===== config.mk =====
export PLATFORM = ihp-sg13g2
export DESIGN_NAME = multicycle_ctrl
export DESIGN_NICKNAME = d
export VERILOG_FILES = /design/src/rtl/multicycle_ctrl_pkg.sv /design/src/rtl/multicycle_ctrl_decode.sv /design/src/rtl/multicycle_ctrl.sv
export SDC_FILE = /design/constraint.sdc
export NUM_CORES = 1
export LEC_CHECK = 0
export BUFFER_PORTS_ARGS = -buffer_cell sg13g2_buf_2
export CAP_MARGIN = 20
export CORE_MARGIN = 30
export CORE_UTILIZATION = 40
export DETAILED_ROUTE_END_ITERATION = 10
export SLEW_MARGIN = 20
export SYNTH_ARGS = -nofsm -noshare
export SYNTH_HDL_FRONTEND = slang
export SYNTH_SLANG_ARGS = --single-unit

===== constraint.sdc =====
create_clock -name clk -period 1.76 [get_ports clk]
set_input_delay 0.088 -clock clk [delete_from_list [all_inputs] [get_ports clk]]
set_output_delay 0.088 -clock clk [all_outputs]
set_load 0.02 [all_outputs]

===== src/rtl/multicycle_ctrl_pkg.sv =====
// multicycle_ctrl_pkg: instruction, ALU, state and mux-select encodings shared by the multicycle control slice
package multicycle_ctrl_pkg;
  localparam logic [5:0] OP_RTYPE = 6'h00, OP_REGIMM = 6'h01, OP_J = 6'h02, OP_JAL = 6'h03;
  localparam logic [5:0] OP_BEQ = 6'h04, OP_BNE = 6'h05, OP_ADDI = 6'h08, OP_ADDIU = 6'h09;
  localparam logic [5:0] OP_SLTI = 6'h0a, OP_SLTIU = 6'h0b, OP_ANDI = 6'h0c, OP_ORI = 6'h0d;
  localparam logic [5:0] OP_XORI = 6'h0e, OP_LUI = 6'h0f, OP_LB = 6'h20, OP_LW = 6'h23, OP_SW = 6'h2b;
  localparam logic [5:0] FN_SLL = 6'h00, FN_SRL = 6'h02, FN_SRA = 6'h03, FN_SLLV = 6'h04;
  localparam logic [5:0] FN_JR = 6'h08, FN_SYSCALL = 6'h0c, FN_ADD = 6'h20, FN_ADDU = 6'h21;
  localparam logic [5:0] FN_SUB = 6'h22, FN_SUBU = 6'h23, FN_AND = 6'h24, FN_OR = 6'h25;
  localparam logic [5:0] FN_XOR = 6'h26, FN_NOR = 6'h27, FN_SLT = 6'h2a, FN_SLTU = 6'h2b;
  localparam logic [1:0] PC_PLUS4 = 2'd0, PC_BRANCH = 2'd1, PC_JUMP = 2'd2, PC_RS = 2'd3;
  localparam logic [1:0] DST_RT = 2'd0, DST_RD = 2'd1, DST_RA = 2'd2;
  typedef enum logic [3:0] {
    ALU_ADD, ALU_SUB, ALU_AND, ALU_OR, ALU_XOR, ALU_NOR,
    ALU_SLT, ALU_SLTU, ALU_SLL, ALU_SRL, ALU_SRA, ALU_LUI
  } alu_op_e;
  typedef enum logic [2:0] {S_FETCH, S_DECODE, S_EXEC, S_MEM, S_WB, S_HALT} state_e;
  typedef enum logic [3:0] {
    C_ALU_R, C_ALU_I, C_LOAD, C_STORE, C_BEQ, C_BNE, C_BLTZ,
    C_J, C_JAL, C_JR, C_SYSCALL, C_ILLEGAL
  } iclass_e;
endpackage


===== src/rtl/multicycle_ctrl_decode.sv =====
// mc_decode: combinational instruction classifier and single-cycle ALU control decode
module mc_decode
  import multicycle_ctrl_pkg::*;
#(
  parameter int ALUOP_W = 4
) (
  input  logic [5:0]         opcode,
  input  logic [5:0]         funct,
  output iclass_e            iclass,
  output logic [ALUOP_W-1:0] alu_ctrl,
  output logic               alu_src,
  output logic               signed_ext,
  output logic               sllv,
  output logic               lb,
  output logic               illegal
);
  alu_op_e op;
  always_comb begin
    iclass = C_ILLEGAL;
    op = ALU_ADD;
    alu_src = 1'b0;
    signed_ext = 1'b0;
    sllv = 1'b0;
    lb = 1'b0;
    case (opcode)
      OP_RTYPE: begin
        iclass = C_ALU_R;
        case (funct)
          FN_SLL: op = ALU_SLL;
          FN_SRL: op = ALU_SRL;
          FN_SRA: op = ALU_SRA;
          FN_SLLV: begin
            op = ALU_SLL;
            sllv = 1'b1;
          end
          FN_JR: iclass = C_JR;
          FN_SYSCALL: iclass = C_SYSCALL;
          FN_ADD, FN_ADDU: op = ALU_ADD;
          FN_SUB, FN_SUBU: op = ALU_SUB;
          FN_AND: op = ALU_AND;
          FN_OR: op = ALU_OR;
          FN_XOR: op = ALU_XOR;
          FN_NOR: op = ALU_NOR;
          FN_SLT: op = ALU_SLT;
          FN_SLTU: op = ALU_SLTU;
          default: iclass = C_ILLEGAL;
        endcase
      end
      OP_REGIMM, OP_BEQ, OP_BNE: begin
        iclass = opcode == OP_BEQ ? C_BEQ : opcode == OP_BNE ? C_BNE : C_BLTZ;
        op = ALU_SUB;
        signed_ext = 1'b1;
      end
      OP_J: iclass = C_J;
      OP_JAL: iclass = C_JAL;
      OP_ADDI, OP_ADDIU, OP_SLTI, OP_SLTIU: begin
        iclass = C_ALU_I;
        op = opcode == OP_SLTI ? ALU_SLT : opcode == OP_SLTIU ? ALU_SLTU : ALU_ADD;
        alu_src = 1'b1;
        signed_ext = 1'b1;
      end
      OP_ANDI, OP_ORI, OP_XORI, OP_LUI: begin
        iclass = C_ALU_I;
        op = opcode == OP_ANDI ? ALU_AND : opcode == OP_ORI ? ALU_OR : opcode == OP_XORI ? ALU_XOR : ALU_LUI;
        alu_src = 1'b1;
      end
      OP_LW, OP_LB, OP_SW: begin
        iclass = opcode == OP_SW ? C_STORE : C_LOAD;
        alu_src = 1'b1;
        signed_ext = 1'b1;
        lb = opcode == OP_LB;
      end
      default: iclass = C_ILLEGAL;
    endcase
  end
  assign alu_ctrl = ALUOP_W'(op);
  assign illegal = iclass == C_ILLEGAL;
endmodule


===== src/rtl/multicycle_ctrl.sv =====
// multicycle_ctrl: FETCH/DECODE/EXEC/MEM/WB control FSM with halt, cycle and retire counters
module multicycle_ctrl
  import multicycle_ctrl_pkg::*;
#(
  parameter int ALUOP_W = 4,
  parameter int CNT_W = 32,
  parameter int HALT_ON_SYSCALL = 1
) (
  input  logic               clk,
  input  logic               rst,
  input  logic [5:0]         opcode,
  input  logic [5:0]         funct,
  input  logic               zero,
  input  logic               neg,
  input  logic               imem_ready,
  input  logic               dmem_ready,
  output logic               imem_req,
  output logic               dmem_req,
  output logic               dmem_we,
  output logic               ir_we,
  output logic               pc_we,
  output logic [1:0]         pc_sel,
  output logic               reg_we,
  output logic [1:0]         reg_dst,
  output logic               mem2reg,
  output logic               lb,
  output logic               sllv,
  output logic               alu_src,
  output logic               signed_ext,
  output logic [ALUOP_W-1:0] alu_ctrl,
  output logic               halted,
  output logic               illegal,
  output logic [CNT_W-1:0]   cycle_cnt,
  output logic [CNT_W-1:0]   instr_cnt
);
  state_e state, next;
  iclass_e iclass;
  logic [ALUOP_W-1:0] dec_alu;
  logic dec_src, dec_sext, dec_sllv, dec_lb, dec_illegal, retire, taken;

  mc_decode #(.ALUOP_W(ALUOP_W)) u_decode (
    .opcode(opcode),
    .funct(funct),
    .iclass(iclass),
    .alu_ctrl(dec_alu),
    .alu_src(dec_src),
    .signed_ext(dec_sext),
    .sllv(dec_sllv),
    .lb(dec_lb),
    .illegal(dec_illegal)
  );

  assign taken = (iclass == C_BEQ && zero) || (iclass == C_BNE && !zero) || (iclass == C_BLTZ && neg);

  always_ff @(posedge clk) state <= rst ? S_FETCH : next;

  always_comb begin
    next = state;
    case (state)
      S_FETCH: next = imem_ready ? S_DECODE : S_FETCH;
      S_DECODE: next = iclass inside {C_J, C_JAL, C_ILLEGAL} ? S_FETCH :
                       iclass == C_SYSCALL ? (HALT_ON_SYSCALL != 0 ? S_HALT : S_FETCH) : S_EXEC;
      S_EXEC: next = iclass inside {C_LOAD, C_STORE} ? S_MEM :
                     iclass inside {C_ALU_R, C_ALU_I} ? S_WB : S_FETCH;
      S_MEM: next = !dmem_ready ? S_MEM : iclass == C_STORE ? S_FETCH : S_WB;
      S_WB: next = S_FETCH;
      S_HALT: next = S_HALT;
      default: next = S_FETCH;
    endcase
  end

  // Strobes are gated by rst so nothing fires in the reset cycle, whatever state we were in.
  always_comb begin
    imem_req = 1'b0;
    dmem_req = 1'b0;
    dmem_we = 1'b0;
    ir_we = 1'b0;
    pc_we = 1'b0;
    pc_sel = PC_PLUS4;
    reg_we = 1'b0;
    reg_dst = DST_RT;
    mem2reg = 1'b0;
    lb = 1'b0;
    sllv = 1'b0;
    alu_src = 1'b0;
    signed_ext = 1'b0;
    alu_ctrl = ALUOP_W'(ALU_ADD);
    halted = 1'b0;
    illegal = 1'b0;
    retire = 1'b0;
    if (!rst)
      case (state)
        S_FETCH: begin
          imem_req = 1'b1;
          ir_we = imem_ready;
          pc_we = imem_ready;
        end
        S_DECODE: begin
          pc_we = iclass inside {C_J, C_JAL};
          pc_sel = pc_we ? PC_JUMP : PC_PLUS4;
          reg_we = iclass == C_JAL;
          reg_dst = reg_we ? DST_RA : DST_RT;
          illegal = dec_illegal;
          retire = iclass inside {C_J, C_JAL, C_ILLEGAL, C_SYSCALL};
        end
        S_EXEC: begin
          alu_ctrl = dec_alu;
          alu_src = dec_src;
          signed_ext = dec_sext;
          sllv = dec_sllv;
          pc_we = taken || iclass == C_JR;
          pc_sel = iclass == C_JR ? PC_RS : taken ? PC_BRANCH : PC_PLUS4;
          retire = iclass inside {C_BEQ, C_BNE, C_BLTZ, C_JR};
        end
        S_MEM: begin
          dmem_req = 1'b1;
          dmem_we = iclass == C_STORE;
          retire = dmem_we && dmem_ready;
        end
        S_WB: begin
          reg_we = 1'b1;
          reg_dst = iclass == C_ALU_R ? DST_RD : DST_RT;
          mem2reg = iclass == C_LOAD;
          lb = dec_lb;
          retire = 1'b1;
        end
        S_HALT: halted = 1'b1;
        default: ;
      endcase
  end

  always_ff @(posedge clk)
    if (rst) begin
      cycle_cnt <= '0;
      instr_cnt <= '0;
    end else if (state != S_HALT) begin
      cycle_cnt <= cycle_cnt + CNT_W'(1);
      instr_cnt <= instr_cnt + CNT_W'(retire);
    end
endmodule


# Word level (Yosys, flattened, before mapping)

Index checks and enable logic that the tools add are counted.
Widths: inputs -> output; s select.

Add/subtract/negate cells: 2
Equal/unequal tests: 48
Mux-type cells: 64
Reductions and logical operators: 28

Operators with widths:

| cell                  | number |
|---|---|
| $eq 6x6->1 const B    | 13 |
| $eq 6x4->1 const B    | 10 |
| $pmux 4 s10           | 1 |
| $mux 1                | 34 |
| $add 32x1->32         | 1 |
| $add 32x1->32 const B | 1 |
| $mux 4                | 7 |
| $eq 6x2->1 const B    | 4 |
| $pmux 4 s6            | 1 |
| $mux 3                | 7 |
| $eq 6x3->1 const B    | 3 |
| $eq 4x3->1 const B    | 4 |
| $eq 4x4->1 const B    | 4 |
| $pmux 4 s4            | 1 |
| $pmux 3 s5            | 1 |
| $reduce_or 14->1      | 1 |
| $logic_not 6->1       | 2 |
| $mux 2                | 6 |
| $pmux 4 s3            | 1 |
| $reduce_or 11->1      | 1 |
| $reduce_or 10->1      | 1 |
| $eq 4x2->1 const B    | 2 |
| $pmux 2 s2            | 2 |
| $reduce_bool 4->1     | 2 |
| 20 further kinds      | 32 |

Flip-flop bits (word level): 67
Input bits: 18
Output and inout bits: 85
Logic and storage cells: 145

# Longest topological paths before layout

Gate-level depths: netlist of the first run.

Depth after elaboration: 12
Mapped depth: 11
Gate-level depth less buffers: 6

# Cells and area by module

A second synthesis of the first run with hierarchy kept.

Cell total of the unflattened synthesis: 554
Area total of the unflattened synthesis: 8061.2 um2

By module, submodules not included:

| module          | times used | cells an instance | area each (um2) | seq. area each (um2) |
|---|---|---|---|---|
| multicycle_ctrl | 1          | 457               | 7108.7          | 3282.2 |
| mc_decode       | 1          | 97                | 952.5           | 0.0 |

# Worst setup path after synthesis of the first run

OpenSTA, ideal clock, no wires.

Path kind: register to register
From: register instr_cnt[1]
To: register instr_cnt[30]
Setup time: 0.122 ns
Arrival time: 1.338 ns
Path slack: 0.300 ns
Cell stages (with the launch flop): 9
Path buffers: 2
Cells stage by stage: dfrbpq_1 > nand4_1 > nor3_2 > and4_1 > buf_2 > buf_8 > nand4_1 > a21oi_2 > mux2_1

Cells in the longest elaborated chain, start to end: 1

RTL lines:

| what                     | RTL line               | source |
|---|---|---|
| start: declaration       | multicycle_ctrl.sv:34  | `output logic [CNT_W-1:0] instr_cnt` |
| start signal: assignment | multicycle_ctrl.sv:138 | `instr_cnt <= instr_cnt + CNT_W'(retire);` |
| $add 32x1->32            | multicycle_ctrl.sv:138 |  |

Every way passes these cells.
A chain may end at the register's enable or synchronous reset.

# Worst setup path in the final report of the first run

From: input rst
To: output alu_ctrl[1]

Cells in the longest elaborated chain, start to end: 1

RTL lines:

| what               | RTL line              | source |
|---|---|---|
| start: declaration | multicycle_ctrl.sv:10 | `input logic rst,` |
| $mux 4             | multicycle_ctrl.sv:91 | `if (!rst)` |
| end: declaration   | multicycle_ctrl.sv:30 | `output logic [ALUOP_W-1:0] alu_ctrl,` |

Every way passes these cells.

==> results.md, run 1 <==
* Clock Tree Buf Depth at 2
* Syn. warnings at 1
* Skew-Pair Late Insertion Delay at 0.29 ns
* Critical path arrival at 1.53 ns
* Period minus WS final at 1.62 ns
* HP Class: in2reg
* CP endpoint kind: output pin
* Number of global-route vias before repair at 4,311
* Final net count at 767
* Die ar. at 42,200 µm²
* Dpl hpwl at 15.0 mm
* Clock root buffer master: buf_8
* Cell area after synthesis at 8470 µm²
* Max-cap violation count at 0
* Fin. max-slew vios at 0
* DRT Pass-1 Iters at 4
* GR Overflow Total at 0
* CP peak stage delay at 0.37 ns
* Cells along the critical path: dlygate4sd3_1, buf_2, buf_1, nor2_2, nor2b_2, nand2_1, or2_1, o21ai_1, buf_2
* Final Worst Setup Slack at 0.141 ns
* Most common cell after layout, fill and taps aside: buf_2
* Detailed-route wire length per cell at 24.5 µm
* Prevailing post-synth register cell: dfrbpq_1
* Largest cells by area after synthesis: dfrbpq_1 39%, nor2_1 7.3%, mux2_1 6.6%
* Clock Sinks at 67
* Die Y at 205 µm
* Placer congestion estimate at 0.534
* Worst path most repeated cell: buf_2
* Routed vias at 4,290
* CTS tree: built
* Setup TNS at 0 ns
* Antenna viol nets, final at 0
* Area of the core at 20,800 µm²
* # rows at 38
* Final setup viols at 0
* Area of the multi-input gates at 4440 µm²
* Final hold viol count at 0
* Number of remaining DRC errors at 0
* Top cell type's share of synthesized area at 0.388
* DR iter-0 viols at 367
* Metal4 wire length at 522 µm
* Storage cell area at 3280 µm²
* H-tree levels at 4
* CTS Buf Count at 17
* CP Max Fanout at 8
* Pre-CTS setup slack at 0.118 ns
* CP Class: in2out
* Post-DR vias/cell at 5.64
* Cells after synthesis at 559
* Slew HR at 0.907
* Max-fanout violation count at 1
* Slowest CP cell: dlygate4sd3_1
* Metal3 routed WL at 7.34 mm
* IO Port Bufs at 102
* Post-synth top area cell: dfrbpq_1
* Share of cells above drive strength 1 at 0.201
* Final hold slack at 0.101 ns
* Violated checks: max-fanout violations
* Clk slew on worst S/H paths at 0.03 ns
* Max Freq at 0.618 GHz
* Unique masters post-synth at 33
* # diodes at 0
* TAP cells at 0
* Initial core utilization at 0.407
* Tot GR Track Use at 0.0589
* Final critical-path share of the clock period at 0.920
* Mean Syn Cell Area at 15.1 µm²
* Pwr Density at 403 nW/µm²
* Yosys reg bits at 67
* Fill cell count at 1,235
* Status: finished with violations
* Antenna violations before repair at 0
* CP required at 1.67 ns
* Wl on Metal2 at 10.7 mm
* WL final at 18.6 mm
* Worst-Margin Slew at 0.232 ns
* Sequential area share after synthesis at 0.388
* Largest net degree at the start of global routing at 17
* RSZ-0062 raised after global routing: false
* Peak supply drop at 0.00478 V
* Chip width at 205 µm
* First-pass GRT wire length at 28.9 mm
* Skew final at 0.00855 ns
* Most frequent cells in the layout: 103 x buf_2, 84 x nor2_1, 67 x dfrbpq_1, 67 x tiehi, 46 x buf_1
* Type of origin of the critical path: input port
* P&R area growth vs syn at 23.8%
* Leakage at 699 nW
* Number of I/O pins at 103
stage by stage:
step,util,power [mW],area (µm²),std cells
3_3_place_gp,0.462,2.28,9610,726
5_1_grt,0.503,4.34,10500,760
3_5_place_dp,0.462,2.28,9610,726
4_1_cts,0.502,4.25,10400,757
2_1_floorplan,-,2.24,8940,625
6_report,0.503,4.22,10500,760
path summary, 6_finish.rpt:
| path | to | start | slack, ns | cells past startpoint |
|---|---|---|---|---|
| worst max-delay path | alu_ctrl[1] | rst | 0.14 | 9 |
| worst min-delay path | state[1]$_SDFF_PP0_ | dmem_ready | 0.10 | 4 |
| worst max register to register | instr_cnt[30]$_SDFFE_PP0P_ | instr_cnt[3]$_SDFFE_PP0P_ | 0.18 | 8 |
| worst min register to register | cycle_cnt[28]$_SDFFE_PP0P_ | cycle_cnt[28]$_SDFFE_PP0P_ | 0.33 | 2 |
cell usage after synthesis (6+ instances only):
| cell | n |
|---|---|
| nand2_1 | 32 |
| nand3_1 | 25 |
| buf_4 | 6 |
| and2_1 | 15 |
| nand2b_1 | 7 |
| dfrbpq_1 | 67 |
| buf_2 | 8 |
| and4_1 | 13 |
| and3_1 | 8 |
| xnor2_1 | 16 |
| nor2b_1 | 30 |
| or2_1 | 12 |
| nor2_1 | 85 |
| a21oi_2 | 27 |
| mux2_1 | 31 |
| nor4_1 | 11 |
| a21oi_1 | 13 |
| a21o_1 | 7 |
| nand4_1 | 18 |
| nor3_1 | 15 |
| buf_1 | 24 |
| buf_8 | 6 |
| inv_1 | 25 |
| xor2_1 | 17 |
| o21ai_1 | 21 |
report_power, final:
group	switching (mW)	total (mW)	internal (mW)
logic	0.124	0.190	0.0654
clock network	0.571	1.95	1.38
registers	0.00775	2.08	2.07
kinds of logic after synthesis:
logic type / count (synthesis) / synth area share
XOR/XNOR: 33 / 0.0566
other: 1 / 0.000857
AO/OA/AOI/OAI: 73 / 0.0996
multiplexers: 31 / 0.0664
buffers and inverters: 72 / 0.0883
flip-flops: 67 / 0.388
AND/OR/NAND/NOR: 282 / 0.300
layer usage:
metal   vias up  track usage  part of all wire
Metal1     2268            -                 -
Metal4        2     0.000523             0.028
Metal5        -            0           0.00054
Metal3      110       0.0834              0.40
Metal2     1910        0.160              0.58
worst max-delay path, delay by kind of cell:
family	cells	cell delay (ns)
AO/OA/AOI/OAI	1	0.11
buffers and inverters	4	0.78
AND/OR/NAND/NOR	4	0.54
layout make-up:
type,instances,area share
repair buffers,152,0.126
multi-input cells,419,0.423
tie cells,67,0.0464
flip-flops and latches,67,0.313
clock buffers,17,0.0715
clock inverters,13,0.00675
inverters,25,0.0130
flip-flops by register name, indices dropped and copies added (netlist names):
register / flops
cycle_cnt: 32
instr_cnt: 32
state: 3
timing repair:
| action | CTS | global route |
|---|---|---|
| endpoints found under the setup margin | 0 | 7 |
| setup buffers | 0 | 3 |
| hold buffers | 1 | 0 |
| endpoints found under the hold margin | 1 | 0 |
| resized for setup | 0 | 2 |
(Power assumes the default switching activity.)
==> run 2: changes to the inputs <==
- ABC_AREA: not set -> 1
==> run 2 against run 1 <==
The flow finishes with violations (max-fanout violations, negative setup slack); global-route usage rose by 0.85 points; sequential share of layout area fell by 0.85 points; synthesized area fell by 15%; clock skew fell by 0.0046 ns; cell count rose by 23%; setup slack got worse by 0.43 ns; count of clock-buffer cells in the layout did not move.
==> results.md, run 2 <==
* Setup TNS at -4.57 ns (-4.57 ns)
* Area of the core at 17,700 µm² (-15%)
* Largest cells by area after synthesis: dfrbpq_1 46%, nor2_1 10%, nor3_1 8.1%
* CP peak stage delay at 0.20 ns (-0.17 ns)
* R2R Path End: instr_cnt[30]$_SDFFE_PP0P_
* Status: finished with violations
* Leakage at 471 nW (-33%)
* CP Max Fanout at 4 (-4)
* Most common cell after layout, fill and taps aside: buf_1
* Cells after synthesis at 549 (-1.8%)
* Synth top cells by count: 99 x nor2_1, 95 x inv_1, 76 x nand2_1, 67 x dfrbpq_1, 64 x nor3_1
* Max-fanout violation count at 1 (unchanged)
* Fin. max-slew vios at 0 (unchanged)
* Final hold viol count at 0 (unchanged)
* Mean Syn Cell Area at 13.1 µm² (-14%)
* CTS Buf Count at 17 (unchanged)
* CP endpoint: instr_cnt[30]$_SDFFE_PP0P_
* CP Class: reg2reg
* Post-synth top area cell: dfrbpq_1
* Total chip power at 3.43 mW (-19%)
* Share of cells above drive strength 1 at 0.275 (+0.0733)
* Violated checks: max-fanout violations, negative setup slack
* Max Freq at 0.489 GHz (-21%)
* WL final at 18.8 mm (+1.3%)
* Reg2Reg Depth at 20 (+12)
* Skew-Pair Late Insertion Delay at 0.33 ns (+0.04 ns)
* Top Registers: cycle_cnt: 32 flops, instr_cnt: 32 flops, state: 3 flops
* Clock Sinks at 67 (unchanged)
* Worst path most repeated cell: nor3_2
* First-pass GRT wire length at 28.7 mm (-0.67%)
* Type of origin of the critical path: register
* Post-DR vias/cell at 4.87 (-14%)
* # hold bufs at CTS at 0 (-1)
* Fill cell count at 1,042 (-16%)
* IO Port Bufs at 102 (unchanged)
* Largest net degree at the start of global routing at 17 (unchanged)
* TAP cells at 0 (unchanged)
* Wl on Metal2 at 10.8 mm (+0.62%)
* Slew HR at 0.906 (-0.00178)
* Skew final at 0.00398 ns (-0.00458 ns)
* Period minus WS final at 2.05 ns (+0.427 ns)
* Dpl hpwl at 14.9 mm (-0.34%)
* CTS tree: built
* Final critical-path share of the clock period at 1.16 (+0.243)
* Slowest CP cell: dfrbpq_2
* Metal3 routed WL at 7.69 mm (+4.8%)
* CP required at 1.97 ns (+0.30 ns)
* CP endpoint kind: register
* RSZ-0062 raised after global routing: true
* Fin cells at 936 (+23%)
* Die Y at 194 µm (-5.6%)
* Chip width at 194 µm (-5.6%)
* Routed vias at 4,556 (+6.2%)
* Worst reg2reg path startpoint: state[1]$_SDFF_PP0_
* Antenna violations before repair at 0 (unchanged)
* Initial core utilization at 0.406 (about the same)
* Placer congestion estimate at 0.541 (+1.3%)
* Unique masters post-synth at 27 (-18%)
* Clock Tree Buf Depth at 2 (unchanged)
* Cells along the critical path: inv_4, nor3_2, inv_1, nor2_2, inv_2, nor2_2, inv_2, nor2_2, a21oi_2, nand2_2, buf_1, nand3_1, nor3_2, nand3_1, nor3_2, nand3_1, nor3_2, buf_1, a21oi_2, nor3_2
* Sequential area share after synthesis at 0.458 (+0.0698)
* Final setup viols at 24 (+24)
* Prevailing post-synth register cell: dfrbpq_1
* Count leader, synth: nor2_1
* Most frequent cells in the layout: 184 x buf_1, 117 x buf_2, 87 x inv_1, 80 x nor2_1, 67 x tiehi
* Pwr Density at 318 nW/µm² (-21%)
* Final Worst Setup Slack at -0.286 ns (-0.427 ns)
* Final net count at 943 (+23%)
* # rows at 35 (-7.9%)
* Yosys reg bits at 67 (unchanged)
* Crit. Startpoint: state[1]$_SDFF_PP0_
* Critical path arrival at 2.25 ns (+0.72 ns)
* P&R area growth vs syn at 50.6%
* DR iter-0 viols at 175 (-52%)
* Number of remaining DRC errors at 0 (unchanged)
* Placed insts at 867 (+19%)
* Clk slew on worst S/H paths at 0.03 ns (about the same)
* Detailed-route wire length per cell at 20.1 µm (-18%)
* Max-cap violation count at 0 (unchanged)
* Top cell type's share of synthesized area at 0.458 (+0.0698)
* Syn. warnings at 1 (unchanged)
* GR Overflow Total at 0 (unchanged)
* Number of I/O pins at 103 (unchanged)
* DRT Pass-1 Iters at 4 (unchanged)
* HP Class: in2reg
* Peak supply drop at 0.00835 V (+75%)
* Cell area after synthesis at 7170 µm² (-15%)
* H-tree levels at 4 (unchanged)
* Tot GR Track Use at 0.0673 (+0.00847)
* Antenna viol nets, final at 0 (unchanged)
* Number of global-route vias before repair at 4,600 (+6.7%)
* Metal4 wire length at 349 µm (-33%)
* Die ar. at 37,600 µm² (-11%)
* Clock root buffer master: buf_4
* # diodes at 0 (unchanged)
* Worst-Margin Slew at 0.237 ns (+0.00445 ns)
* Register-to-register setup slack at -0.29 ns (-0.47 ns)
==> run 2: cell count changes after synthesis, sizes merged, moves of 10 or more <==
cell   delta
inv      +72
nor3     +56
nand2    +50
buf      -36
mux2     -31
a21oi    -21
nor2     +20
xor2     -17
xnor2    -16
and4     -13
or2      -12
nor2b    -11
and2     -10
nand4    -10
==> run 2: worst max-delay path, delay by kind of cell (launching register included) <==
family          cells  cell delay [ns]
compound gates      2             0.12
flops               1             0.20
buf+inv             6             0.37
simple gates       12             1.24
==> run 2: final cells by class <==
type | instances | area, µm² | area share
timing repair buffer | 302 | 2420 | 0.224
multi-input combinational | 373 | 3550 | 0.329
clock buffer | 17 | 392 | 0.0363
inverter | 97 | 591 | 0.0548
sequential | 67 | 3290 | 0.305
tie | 67 | 486 | 0.0450
clock inverter | 13 | 70.8 | 0.00655
==> run 2: how the worst min path moves through the flow <==
stage / startpoint / end / slack, ns / cells after the start
after floorplan: cycle_cnt[0]$_SDFFE_PP0P_ / cycle_cnt[0] / 0.28 / 0
after global placement: instr_cnt[16]$_SDFFE_PP0P_ / instr_cnt[16]$_SDFFE_PP0P_ / 0.29 / 2
after detailed placement: cycle_cnt[24]$_SDFFE_PP0P_ / cycle_cnt[24]$_SDFFE_PP0P_ / 0.30 / 2
after CTS: imem_ready / state[0]$_SDFF_PP0_ / 0.04 / 4
after global routing: dmem_ready / state[2]$_SDFF_PP0_ / 0.04 / 5
final: dmem_ready / state[2]$_SDFF_PP0_ / 0.05 / 5
==> run 2: where the power goes <==
group          internal, mW  switching, mW
logic                0.0778          0.126
registers              2.07        0.00339
clock network         0.706          0.449
==> run 2: through the flow <==
step / util / area, µm² / hold WS (ns) / worst slack [ns]
final: 0.612 / 10800 / 0.0547 / -0.286
after floorplan: - / 7740 / 0.279 / -0.390
after global placement: 0.549 / 9690 / 0.292 / -0.565
after global routing: 0.612 / 10800 / 0.0392 / -0.487
after detailed placement: 0.549 / 9690 / 0.297 / -0.734
after CTS: 0.604 / 10700 / 0.0409 / -0.307
==> run 2: timing repair <==
item / CTS / global route
setup endpoints to repair: 28 / 41
setup buffers: 63 / 24
resized for setup: 31 / 63
pin swaps: 19 / 37
==> run 2: layer usage <==
layer,global-route usage,up-vias,part of all wire
Metal2,0.178,1987,0.57
Metal4,0,0,0.019
Metal5,0,-,0
Metal3,0.100,66,0.41
Metal1,-,2503,-
==> run 2: kinds of logic (layout without fill, tap and decap cells) <==
group / count (synthesis) / in the layout / share of synthesized area
AND/OR/NAND/NOR: 330 / 330 / 0.392
buffers and inverters: 108 / 429 / 0.0943
flip-flops: 67 / 67 / 0.458
AO/OA/AOI/OAI: 43 / 43 / 0.0554
other: 1 / 67 / 0.00101
==> run 3: changes to the inputs <==
- clock period: 1.76 -> 1.78 ns (I/O delays scaled with it)
==> run 3 against run 2 <==
Clock skew increased by 0.0032 ns; largest cell class unchanged; setup slack got worse by 0.069 ns; critical path type unchanged; cell count increased by 0.11%; sequential power hardly changed; non-clock buffer count decreased by 1; register-to-register slack got worse by 0.07 ns; the flow still finishes with violations (max-fanout violations, negative setup slack).
==> results.md, run 3 (synthesis gave the netlist of run 2 again) <==
* Status: finished with violations
* Violated checks: max-fanout violations, negative setup slack
* Skew-Pair Late Insertion Delay at 0.34 ns (about the same)
* Number of I/O pins at 103 (unchanged)
* CTS Buf Count at 17 (unchanged)
* Most common cell after layout, fill and taps aside: buf_1
* WL final at 18.9 mm (+0.24%)
* # rows at 35 (unchanged)
* Placer congestion estimate at 0.556 (+2.7%)
* Type of origin of the critical path: register
* Cell family with most CP delay: simple AND/OR/NAND/NOR gates
* Storage cell area at 3290 µm² (unchanged)
* Die Y at 194 µm (unchanged)
* CP endpoint kind: register
* Clock Tree Buf Depth at 2 (unchanged)
* Placed insts at 864 (-0.35%)
* DRT Pass-1 Iters at 4 (unchanged)
* Fin cells at 937 (+0.11%)
* CP Max Fanout at 4 (unchanged)
* Tot GR Track Use at 0.0701 (+0.00280)
* Clock Sinks at 67 (unchanged)
* First-pass GRT wire length at 30.0 mm (+4.6%)
* Chip width at 194 µm (unchanged)
* Clk slew on worst S/H paths at 0.03 ns (about the same)
* Total chip power at 3.42 mW (-0.29%)
* HP Class: in2reg
* Dpl hpwl at 14.7 mm (-1.8%)
* Slowest CP cell: dfrbpq_2
* RSZ-0062 raised after global routing: true
* CP required at 1.99 ns (+0.02 ns)
* Antenna viol nets, final at 0 (unchanged)
* Clock root buffer master: buf_4
* Number of remaining DRC errors at 0 (unchanged)
* GR Overflow Total at 0 (unchanged)
* Crit. Startpoint: state[1]$_SDFF_PP0_
* TAP cells at 0 (unchanged)
* IO Port Bufs at 102 (unchanged)
* Area of the core at 17,700 µm² (unchanged)
* H-tree levels at 4 (unchanged)
* Largest net degree at the start of global routing at 17 (unchanged)
* Number of global-route vias before repair at 4,777 (+3.8%)
* Final hold slack at 0.0447 ns (-0.0100 ns)
* Buf+Inv Stages, Crit Path at 8 (+2)
* Die ar. at 37,600 µm² (unchanged)
* Leakage at 477 nW (+1.3%)
* CTS tree: built
* CP Class: reg2reg
* Final hold viol count at 0 (unchanged)
* Fin. max-slew vios at 0 (unchanged)
* Worst reg2reg path startpoint: state[1]$_SDFF_PP0_
* Routed vias at 4,606 (+1.1%)
* Hold path start: dmem_ready
* Final Worst Setup Slack at -0.355 ns (-0.0689 ns)
* Max-cap violation count at 0 (unchanged)
* Cells along the critical path: inv_2, nor3_2, inv_1, nor2_2, inv_2, nor2_2, inv_2, nor2_2, a21oi_2, nand2_2, buf_2, nand3_1, nor3_2, buf_1, nand3_1, nor3_2, nand3_1, nor3_2, buf_2, buf_2, nor2_2, nor2_1
* Slew HR at 0.868 (-0.0372)
* Antenna violations before repair at 0 (unchanged)
* Pwr Density at 316 nW/µm² (-0.59%)
* Max Freq at 0.468 GHz (-4.2%)
* P&R area growth vs syn at 51.0%
* # diodes at 0 (unchanged)
* Final setup viols at 29 (+21%)
* Fill cell count at 1,004 (-3.6%)
* Worst-Margin Slew at 0.330 ns (+0.0934 ns)
* Skew final at 0.00717 ns (+0.00319 ns)
* Initial core utilization at 0.406 (unchanged)
* Peak supply drop at 0.00374 V (-55%)
* Max-fanout violation count at 1 (unchanged)
* CP peak stage delay at 0.20 ns (about the same)
* Detailed-route wire length per cell at 20.1 µm (+0.14%)
* Post-DR vias/cell at 4.92 (+0.99%)
* DR iter-0 viols at 199 (+14%)
* Top Registers: cycle_cnt: 32 flops, instr_cnt: 32 flops, state: 3 flops
* Most frequent cells in the layout: 180 x buf_1, 119 x buf_2, 86 x inv_1, 75 x nor2_1, 67 x tiehi
* Final net count at 942 (-0.11%)
* Period minus WS final at 2.13 ns (+0.0889 ns)
* Critical path arrival at 2.34 ns (+0.09 ns)
* Final critical-path share of the clock period at 1.20 (+0.0369)
* Share of cells above drive strength 1 at 0.285 (+0.0104)
* Area of the multi-input gates at 3550 µm² (about the same)
[run 3: area by class of cell]
type                            count  area share
Sequential cell                    67       0.304
Inverter                           97      0.0531
Clock buffer                       19      0.0375
Tie cell                           67      0.0449
Multi-Input combinational cell    373       0.328
Clock inverter                     13     0.00653
Timing Repair Buffer              301       0.227
[run 3: worst min-delay path: stages]
cell	delay, ns
buf_2	0.07
inv_1	0.05
nor3_1	0.04
a21oi_1	0.05
a21oi_1	0.05
[run 3: where the power goes]
part,internal [mW],switching (mW),total (mW)
Sequential,2.05,0.00430,2.05
Clock,0.712,0.459,1.17
Combinational,0.0776,0.124,0.202
[run 3: per-stage QoR]
stage	utilization	cell area [µm²]	setup WS, ns	setup TNS, ns
finish	0.614	10800	-0.355	-4.37
global route	0.614	10800	-0.545	-9.94
CTS	0.615	10900	-0.329	-7.97
detailed placement	0.547	9660	-0.638	-11.03
global placement	0.547	9660	-0.480	-7.81
floorplan	-	7730	-0.371	-4.12
[run 3: final timing paths]
check	to	slack (ns)	cells past startpoint
setup / recovery	instr_cnt[29]$_SDFFE_PP0P_	-0.35	22
hold / removal	state[2]$_SDFF_PP0_	0.04	5
setup reg to reg	instr_cnt[29]$_SDFFE_PP0P_	-0.35	22
hold reg to reg	cycle_cnt[23]$_SDFFE_PP0P_	0.31	2
[run 3: repair_timing]
item | CTS | global route
setup buffers | 98 | 25
endpoints found under the setup margin | 27 | 52
pin swaps | 28 | 37
gates resized for setup | 29 | 76
hold buffers | 0 | 0
[run 3: layer usage]
| metal | track usage | wire length [µm] |
|---|---|---|
| Metal2 | 0.184 | 10500 |
| Metal5 | 0 | 24 |
| Metal4 | 0.00289 | 419 |
| Metal3 | 0.103 | 7920 |
